===== src/rtl/vc_demux2_dd_q_pkg.sv =====
// Shared definitions for the domain-tagged demux and its per-port queues.
//   DOM_W     : width of a security-domain tag
//   Q_DEPTH   : entries per output queue (the queue logic assumes 2)
//   NUM_PORTS : number of demux output ports
//   dom_e     : domain encodings shared by the domain-labelled blocks
//   cnt_next  : queue occupancy update for a given enq/deq pair
package vc_demux2_dd_q_pkg;

    localparam int DOM_W     = 2;
    localparam int Q_DEPTH   = 2;
    localparam int NUM_PORTS = 2;

    typedef enum logic [DOM_W-1:0] {
        DOM_PUBLIC = 2'd0,
        DOM_USER   = 2'd1,
        DOM_SECURE = 2'd2,
        DOM_ROOT   = 2'd3
    } dom_e;

    // Occupancy after one edge; enq and deq together leave it unchanged.
    function automatic logic [1:0] cnt_next(input logic [1:0] cnt,
                                            input logic       enq,
                                            input logic       deq);
        logic [1:0] n;
        n = cnt;
        if (enq && !deq)
            n = cnt + 2'd1;
        else if (deq && !enq)
            n = cnt - 2'd1;
        return n;
    endfunction

endpackage


===== src/rtl/vc_demux2_dd_q_queue2.sv =====
// vc_queue2_dd: 2-entry scrubbing queue carrying {msg, domain}.
//   clk, reset          : clock, async active-high reset
//   enq_msg/enq_domain  : entry to write at the tail
//   enq_val/enq_rdy     : enqueue handshake; enq_rdy depends on count only
//   deq_msg/deq_domain  : head entry, forced to 0 when empty
//   deq_val/deq_rdy     : dequeue handshake; deq_val = queue non-empty
// Entries are cleared on the edge they are vacated, so no register ever
// holds data that has already left the queue.
module vc_queue2_dd
    import vc_demux2_dd_q_pkg::*;
#(
    parameter int p_nbits = 1,
    parameter int p_depth = Q_DEPTH
)(
    input  logic               clk,
    input  logic               reset,
    input  logic [p_nbits-1:0] enq_msg,
    input  logic [DOM_W-1:0]   enq_domain,
    input  logic               enq_val,
    output logic               enq_rdy,
    output logic [p_nbits-1:0] deq_msg,
    output logic [DOM_W-1:0]   deq_domain,
    output logic               deq_val,
    input  logic               deq_rdy
);

    logic [p_nbits-1:0] msg_q [2];
    logic [DOM_W-1:0]   dom_q [2];
    logic               head;
    logic               tail;
    logic [1:0]         count;
    logic               do_enq;
    logic               do_deq;

    // Full blocks enqueue even if the head leaves this edge: no pass-through.
    assign enq_rdy = (count < 2'(p_depth));
    assign deq_val = (count != 2'd0);
    assign do_enq  = enq_val && enq_rdy;
    assign do_deq  = deq_val && deq_rdy;

    // Msg and domain always from the same entry; gated so empty reads 0.
    assign deq_msg    = deq_val ? msg_q[head] : '0;
    assign deq_domain = deq_val ? dom_q[head] : '0;

    // With depth 2, enq and deq in the same edge only happen at count 1,
    // where head != tail, so the two writes never hit the same entry.
    always_ff @(posedge clk or posedge reset) begin
        if (reset) begin
            for (int i = 0; i < 2; i++) begin
                msg_q[i] <= '0;
                dom_q[i] <= '0;
            end
            head  <= 1'b0;
            tail  <= 1'b0;
            count <= 2'd0;
        end else begin
            if (do_deq) begin
                msg_q[head] <= '0;
                dom_q[head] <= '0;
                head        <= ~head;
            end
            if (do_enq) begin
                msg_q[tail] <= enq_msg;
                dom_q[tail] <= enq_domain;
                tail        <= ~tail;
            end
            count <= cnt_next(count, do_enq, do_deq);
        end
    end

endmodule


===== src/rtl/vc_demux2_dd_q.sv =====
// vc_demux2_dd_q: domain-tagged 1-to-2 demultiplexer with a 2-entry
// scrubbing queue per output port.
//   clk, reset               : clock, async active-high reset
//   in_msg/in_domain         : message and its domain tag
//   in_sel                   : 0 -> out0, 1 -> out1
//   in_val/in_rdy            : input handshake; in_rdy reflects only the
//                              selected queue's occupancy
//   outX_msg/outX_domain     : head of queue X (0 when empty)
//   outX_val/outX_rdy        : output handshake for queue X
module vc_demux2_dd_q
    import vc_demux2_dd_q_pkg::*;
#(
    parameter int p_nbits = 1,
    parameter int p_depth = Q_DEPTH
)(
    input  logic               clk,
    input  logic               reset,
    input  logic [p_nbits-1:0] in_msg,
    input  logic [DOM_W-1:0]   in_domain,
    input  logic               in_sel,
    input  logic               in_val,
    output logic               in_rdy,
    output logic [p_nbits-1:0] out0_msg,
    output logic [DOM_W-1:0]   out0_domain,
    output logic               out0_val,
    input  logic               out0_rdy,
    output logic [p_nbits-1:0] out1_msg,
    output logic [DOM_W-1:0]   out1_domain,
    output logic               out1_val,
    input  logic               out1_rdy
);

    logic [NUM_PORTS-1:0]              q_enq_val;
    logic [NUM_PORTS-1:0]              q_enq_rdy;
    logic [NUM_PORTS-1:0]              q_deq_val;
    logic [NUM_PORTS-1:0]              q_deq_rdy;
    logic [NUM_PORTS-1:0][p_nbits-1:0] q_deq_msg;
    logic [NUM_PORTS-1:0][DOM_W-1:0]   q_deq_dom;

    assign q_deq_rdy = {out1_rdy, out0_rdy};

    generate
        for (genvar i = 0; i < NUM_PORTS; i++) begin : g_port
            // Only the selected queue sees the valid; the other is untouched.
            assign q_enq_val[i] = in_val && (in_sel == 1'(i));

            vc_queue2_dd #(
                .p_nbits (p_nbits),
                .p_depth (p_depth)
            ) u_q (
                .clk        (clk),
                .reset      (reset),
                .enq_msg    (in_msg),
                .enq_domain (in_domain),
                .enq_val    (q_enq_val[i]),
                .enq_rdy    (q_enq_rdy[i]),
                .deq_msg    (q_deq_msg[i]),
                .deq_domain (q_deq_dom[i]),
                .deq_val    (q_deq_val[i]),
                .deq_rdy    (q_deq_rdy[i])
            );
        end
    endgenerate

    // Never depends on out*_rdy: a full queue stays closed for the cycle.
    assign in_rdy = q_enq_rdy[in_sel];

    assign out0_msg    = q_deq_msg[0];
    assign out0_domain = q_deq_dom[0];
    assign out0_val    = q_deq_val[0];
    assign out1_msg    = q_deq_msg[1];
    assign out1_domain = q_deq_dom[1];
    assign out1_val    = q_deq_val[1];

endmodule


===== config.mk =====
export PLATFORM = asap7
export DESIGN_NAME = vc_demux2_dd_q
export DESIGN_NICKNAME = d
export VERILOG_FILES = /design/src/rtl/vc_demux2_dd_q_pkg.sv /design/src/rtl/vc_demux2_dd_q_queue2.sv /design/src/rtl/vc_demux2_dd_q.sv
export SDC_FILE = /design/constraint.sdc
export NUM_CORES = 1
export LEC_CHECK = 0
export ABC_CLOCK_PERIOD_IN_PS = 430
export BUFFER_PORTS_ARGS = -buffer_cell BUFx2_ASAP7_75t_R
export CAP_MARGIN = 20
export CORE_ASPECT_RATIO = 1.2
export CORE_MARGIN = 1
export CORE_UTILIZATION = 50
export CORNER = BC
export DETAILED_ROUTE_END_ITERATION = 10
export GPL_ROUTABILITY_DRIVEN = 0
export GPL_TIMING_DRIVEN = 0
export PLACE_DENSITY = 0.81
export SYNTH_ARGS = -nofsm -noshare
export SYNTH_HDL_FRONTEND = slang
export SYNTH_SLANG_ARGS = --single-unit

===== constraint.sdc =====
# times in ps, capacitances in fF
create_clock -name clk -period 430 [get_ports clk]
set_clock_uncertainty 15 [all_clocks]
set_input_delay 21.5 -clock clk [delete_from_list [all_inputs] [get_ports clk]]
set_output_delay 21.5 -clock clk [all_outputs]
set_load 2 [all_outputs]

==> out/metrics.yaml, run 1 <==
synthSimpleGateAreaFrac: 0.120
initial_core_util: 0.536
p_per_area_nw_per_um2: 17900
leakagePower_uw: 0.00844
fin_nets: 159
portBuffers: 17
r2r.worst_path.cells: 4
yosysWarnings: 1
diodes: 0
avgSynthCellArea_um2: 0.149
cts-root-buf: "BUFx2"
min-delay-start: "in_sel"
die_x_um: 7.02
path_class: "flop to output pin"
core_um2: 28.2
rsz0062_at_grt: "no"
cts_made_buffers: 3
hold_viol_final: 0
irDropWorstVdd_uv: 7610
slowest_stage: "DFFASRHQNx1"
dr.pass1.iters: 2
cts_tree: "built"
clkLatencyLatePin_ps: 34
place_inst: 179
period_share: 0.445
syn_inst: 101
outcome: "complete, no violations"
crit_fanout: 5
ys_seq_area_frac: 0.502
slew_violations: 0
drtIter0Drc: 25
timing.final.crit_period_ps: 192
synth_area_um2: 15.1
crit_buf_inv: 1
worst_slew_pin_slew_ps: 122
synth_xor_xnor_area_share: 0.0531
tns_ps: 0
synthAdderAreaFrac: 0
cts_sinks: 20
wl_um: 258
drc: 0
synth_cell_types: 23
r2r_slack_ps: 259
cp-start-kind: "flop"
overflow: 0
path_clk_slew_ps: 24
cpLargestDelayFamily: "flip-flops"
worstSetupStartpoint: "g_port[1].u_q.count[0]"
cap_violations: 0
crit_chain: "NAND2x2 -> OA211x2 -> BUFx2"
cts_buffer_depth: 2
synth_comb_area_leader: "compound AO/OA/AOI/OAI gates"
critical_path_required_ps: 394
grt_pass1_vias: 1030
timing.rr.end: "g_port[0].u_q.msg_q[1]"
drive_gt1_frac: 0.351
die_y_um: 8.02
async_flop_share: 1.00
detail_route.wl_per_cell_um: 1.36
end_kind: "output pin"
io_pins: 18
grt_pass1_wl_um: 440
crit_cells: 3
synth-main-ff-cell: "DFFASRHQNx1"
fin_cells: 190
place_hpwl_um: 192
hp-class: "primary input to flop"
mostFrequentLayoutCells: "BUFx2, INVx1, DFFASRHQNx1, TIEHIx1, AO32x1"
vias: 1079
grt_util_all_layers: 0.0599
mostFrequentLayoutCell: "BUFx2"
grt_max_degree: 21
dieArea_um2: 56.2
synth-compound-area-share: 0.231
finalSetupViolCount: 0
post-cts-setup-buffer-count: 0
cp_slowest_stage_delay_ps: 61
synthToLayoutAreaGrowth_pct: 27.2
crit_arrival_ps: 155
max_freq_ghz: 5.22
nFillCells: 156
slew_headroom: 0.620
row_count: 21
drtAntennaViolNets: 0
viasPerCell: 5.68
worstSetupEndpoint: "out1_domain[1]"
h-tree-depth: 1
synth-seq-cells: 20
r2r-start: "g_port[0].u_q.count[1]"
-- worst min-delay path, cell delays in order --
cell	delay (ps)
BUFx2	14
OR3x1	11
AO21x1	13
OAI21x1	5
-- per-stage QoR --
step	area [um2]	setup slack [ps]	util	power, uW	hold WS (ps)
5_1_grt	19.2	233	0.681	357	0.0969
3_3_place_gp	18.4	266	0.653	311	19.2
3_5_place_dp	18.4	264	0.653	314	19.5
4_1_cts	19.2	237	0.681	345	0.667
2_1_floorplan	15.9	272	-	278	1.80
6_report	19.2	238	0.681	344	1.37
-- how the worst min path moves through the flow --
stage / endpoint / slack (ps) / cells past startpoint
3_5_place_dp: g_port[0].u_q.count[1] / 19 / 2
3_3_place_gp: g_port[0].u_q.count[1] / 19 / 2
6_report: g_port[0].u_q.count[1] / 1 / 4
5_1_grt: g_port[0].u_q.dom_q[3] / 0.1 / 3
4_1_cts: g_port[1].u_q.dom_q[3] / 0.7 / 3
2_1_floorplan: g_port[0].u_q.count[1] / 2 / 1
-- timing repair --
| action | 4_1_cts | 5_1_grt |
|---|---|---|
| hold buffers | 8 | 0 |
| endpoints found under the hold margin | 29 | 0 |
| resized for setup | 0 | 0 |
-- layer usage --
layer	up-vias	share of wire	GRT usage	wire length [um]
M7	-	0	0	0
M6	0	0	0	0
M5	0	0.062	0.0364	16
M4	17	0.062	0.0176	16
M3	44	0.55	0.125	142
M2	597	0.32	0.114	83
M1	421	-	-	-
-- area by class of cell --
type                            instances  area, um2  share of cell area
Multi-Input combinational cell         54       6.09               0.318
Buffer                                  4      0.379              0.0198
Tie cell                               20      0.875              0.0456
Sequential cell                        20       7.58               0.395
Inverter                               22      0.991              0.0517
Tap cell                               42       1.22              0.0638
Clock buffer                            3      0.219              0.0114
Timing Repair Buffer                   25       1.82              0.0950
-- synthesized netlist by cell type, types with 2 or more instances --
cell type	n	area, um2
INVx1	21	0.919
DFFASRHQNx1	20	7.58
AO32x1	12	1.40
NAND2x1	7	0.612
OA211x2	6	0.700
AO21x1	5	0.437
XNOR2x2	5	0.802
AND2x2	4	0.350
AOI22x1	4	0.583
BUFx2	2	0.146
NAND2x2	2	0.292
NOR2x1	2	0.175
-- flip-flops by register name, indices dropped and copies added, names as in the netlist --
signal and count:
g_port.u_q.dom_q 8, g_port.u_q.msg_q 4, g_port.u_q.tail 2, g_port.u_q.head 2
g_port.u_q.count 4
-- report_power, final --
| part | total (uW) | internal, uW | leakage, uW | switching, uW |
|---|---|---|---|---|
| logic | 172 | 91.0 | 0.00609 | 81.1 |
| clock network | 30.0 | 9.57 | 0.000130 | 20.4 |
| registers | 141 | 111 | 0.00222 | 30.0 |
-- cell families after synthesis --
kind of cell    count (synthesis)
buf+inv                        26
compound gates                 30
other cells                     1
xor+xnor                        5
simple gates                   19
flops                          20
Power figures use the tool's default switching activity.
==> run 2, diff against run 1 <==
ABC_CLOCK_PERIOD_IN_PS = 170   (was 430)
PLACE_DENSITY = 0.84   (was 0.81)
clock period = 170 ps   (was 430 ps; I/O delays follow)
==> run 2 against run 1 <==
  * The flow now finishes with violations (negative setup slack)
  * Sequential power is 150% higher
  * Combinational power grew to 3.0 times the previous value
  * Total power rose to 2.8 times the previous value
  * Via count increased by 9.0%
  * Worst hold slack got worse by 0.95 ps
  * Count of clock-buffer cells in the layout rose by 1
  * Clock power increased to 3.5 times the previous value
  * Sequential share of layout area down 3.3 points
  * Critical endpoint is now out0_domain[1]
  * Largest cell class unchanged
==> out/metrics.yaml, run 2 (synthesized netlist as in run 1, its figures left out) <==
outcome: "complete, but fails checks"
violations: "negative setup slack"
cts_made_buffers: 3  # unchanged
io_pins: 18  # unchanged
seqPwrFrac: 0.358  # -0.054
swShare: 0.363  # -0.0202
cts-root-buf: "BUFx2"
dr.pass1.iters: 3  # +1
crit_arrival_ps: 149  # -6 ps
largest-register: "g_port.u_q.dom_q"
cts_sinks: 20  # unchanged
drtAntennaViolNets: 0  # unchanged
slowest_stage: "DFFASRHQNx1"
initial_core_util: 0.536  # unchanged
cp-start-kind: "flop"
synthToLayoutAreaGrowth_pct: 38.8
wl_um: 288  # +12%
setup_ws_ps: -2.27  # -241 ps
end_kind: "output pin"
period_share: 1.01
crit_chain: "NAND2x2 -> OA211x2 -> BUFx3"
grt_max_degree: 21  # unchanged
hp-class: "primary input to flop"
place_hpwl_um: 198  # +3.1%
cp_slowest_stage_delay_ps: 58  # -3 ps
power_frac_clock: 0.108  # +0.021
r2r_slack_ps: 6  # -253 ps
max_freq_ghz: 5.80
drive_gt1_frac: 0.422  # +0.0703
timing.final.crit_period_ps: 172
critical_path_required_ps: 147  # -247 ps
largest_reg_flops: 8  # unchanged
place_ws_ps: 4.14  # -260 ps
path_class: "flop to output pin"
leakagePower_uw: 0.00997  # +18%
worst_slew_pin_slew_ps: 123  # +0.932 ps
intPower_uw: 622  # +190%
reg_top3: "g_port.u_q.dom_q x8, g_port.u_q.count x4, g_port.u_q.msg_q x4"
die_y_um: 8.02  # unchanged
tns_ps: -6.56  # -6.56 ps
dieArea_um2: 56.2  # unchanged
detail_route.wl_per_cell_um: 1.38  # +2.0%
finalSetupViolCount: 6  # +6
grt_pass1_vias: 1128  # +9.5%
nFillCells: 153  # -1.9%
irDropWorstVdd_uv: 22500  # +200%
crit_fanout: 5  # unchanged
holdWs_ps: 0.416  # -0.950 ps
die_x_um: 7.02  # unchanged
crit_buf_inv: 1  # unchanged
drc: 0  # unchanged
hold_viol_final: 0  # unchanged
cap_violations: 0  # unchanged
mostFrequentLayoutCell: "BUFx2"
overflow: 0  # unchanged
rsz0062_at_grt: "yes"
row_count: 21  # unchanged
combPwrFrac: 0.534  # +0.033
cts_buffer_depth: 2  # unchanged
vias: 1176  # +9.0%
slew_violations: 0  # unchanged
diodes: 0  # unchanged
mostFrequentLayoutCells: "BUFx2, INVx1, DFFASRHQNx1, TIEHIx1, BUFx3"
core_um2: 28.2  # unchanged
cpLargestDelayFamily: "flip-flops"
totalPowerFinal_uw: 976  # +180%
grt_util_all_layers: 0.0661  # +0.00624
switching_power_uw: 354  # +170%
viasPerCell: 5.65  # -0.44%
portBuffers: 17  # unchanged
fin_nets: 176  # +11%
drtIter0Drc: 33  # +32%
clkLatencyLatePin_ps: 35  # about the same
grt_pass1_wl_um: 483  # +9.8%
multi_input_area_um2: 6.15  # +0.96%
slew_headroom: 0.617  # -0.00291
path_clk_slew_ps: 26  # +2 ps
h-tree-depth: 1  # unchanged
seq_area_um2: 7.58  # unchanged
p_per_area_nw_per_um2: 46600  # +160%
final_util: 0.744  # +0.0626
cts_tree: "built"
run 2: cell count changes in the layout (fill, tap and decap cells not counted), sizes merged:
cell  before  now
BUF       32   50
run 2: timing repair:
item,4_1_cts,5_1_grt
pin swaps,2,7
setup buffers,6,0
resized for setup,9,3
hold endpoints to repair,38,1
setup endpoints to repair,8,11
hold buffers,18,1
run 2: per-stage QoR:
step	instances	instance area, um2
after floorplan	120	15.9
after global placement	179	18.4
after detailed placement	179	18.4
after CTS	207	20.8
after global routing	208	21.0
final	208	21.0
run 2: cell type report:
type | instances | share of cell area
buffer | 4 | 0.0223
clock buffer | 4 | 0.0188
inverter | 22 | 0.0473
multi-input combinational | 54 | 0.294
sequential | 20 | 0.362
tap | 42 | 0.0585
tie | 20 | 0.0418
timing repair buffer | 42 | 0.156
run 2: path summary, 6_finish.rpt:
path | from | cells past startpoint | to
setup / recovery | g_port[0].u_q.count[1] | 3 | out0_domain[1]
hold / removal | in_domain[1] | 4 | g_port[1].u_q.dom_q[1]
setup reg to reg | g_port[0].u_q.count[1] | 4 | g_port[0].u_q.dom_q[2]
hold reg to reg | g_port[0].u_q.dom_q[0] | 2 | g_port[0].u_q.dom_q[0]
max in group asynchronous | reset | 4 | g_port[0].u_q.dom_q[1]
min in group asynchronous | reset | 4 | g_port[0].u_q.count[1]
run 2: per-layer routing:
layer	global-route usage	wire length, um	share of wire	vias up
M3	0.151	168	0.58	56
M2	0.124	90	0.31	646
M7	0	0	0	-
M1	-	-	-	456
M4	0.0154	17	0.059	18
M5	0.0291	12	0.042	0
M6	0	0	0	0
run 2: power by group through the flow:
| stage | clock network [uW] | logic (uW) | registers, uW |
|---|---|---|---|
| 2_1_floorplan | 0 | 346 | 356 |
| 3_3_place_gp | 0 | 423 | 362 |
| 3_5_place_dp | 0 | 431 | 365 |
| 4_1_cts | 105 | 514 | 349 |
| 5_1_grt | 110 | 545 | 355 |
| 6_report | 105 | 521 | 349 |
run 2: worst register-to-register path: stages, from the launching register on:
cell and delay (ps):
DFFASRHQNx1 58, AND3x2 25, BUFx6f 16, AOI22x1 15, AO32x1 22
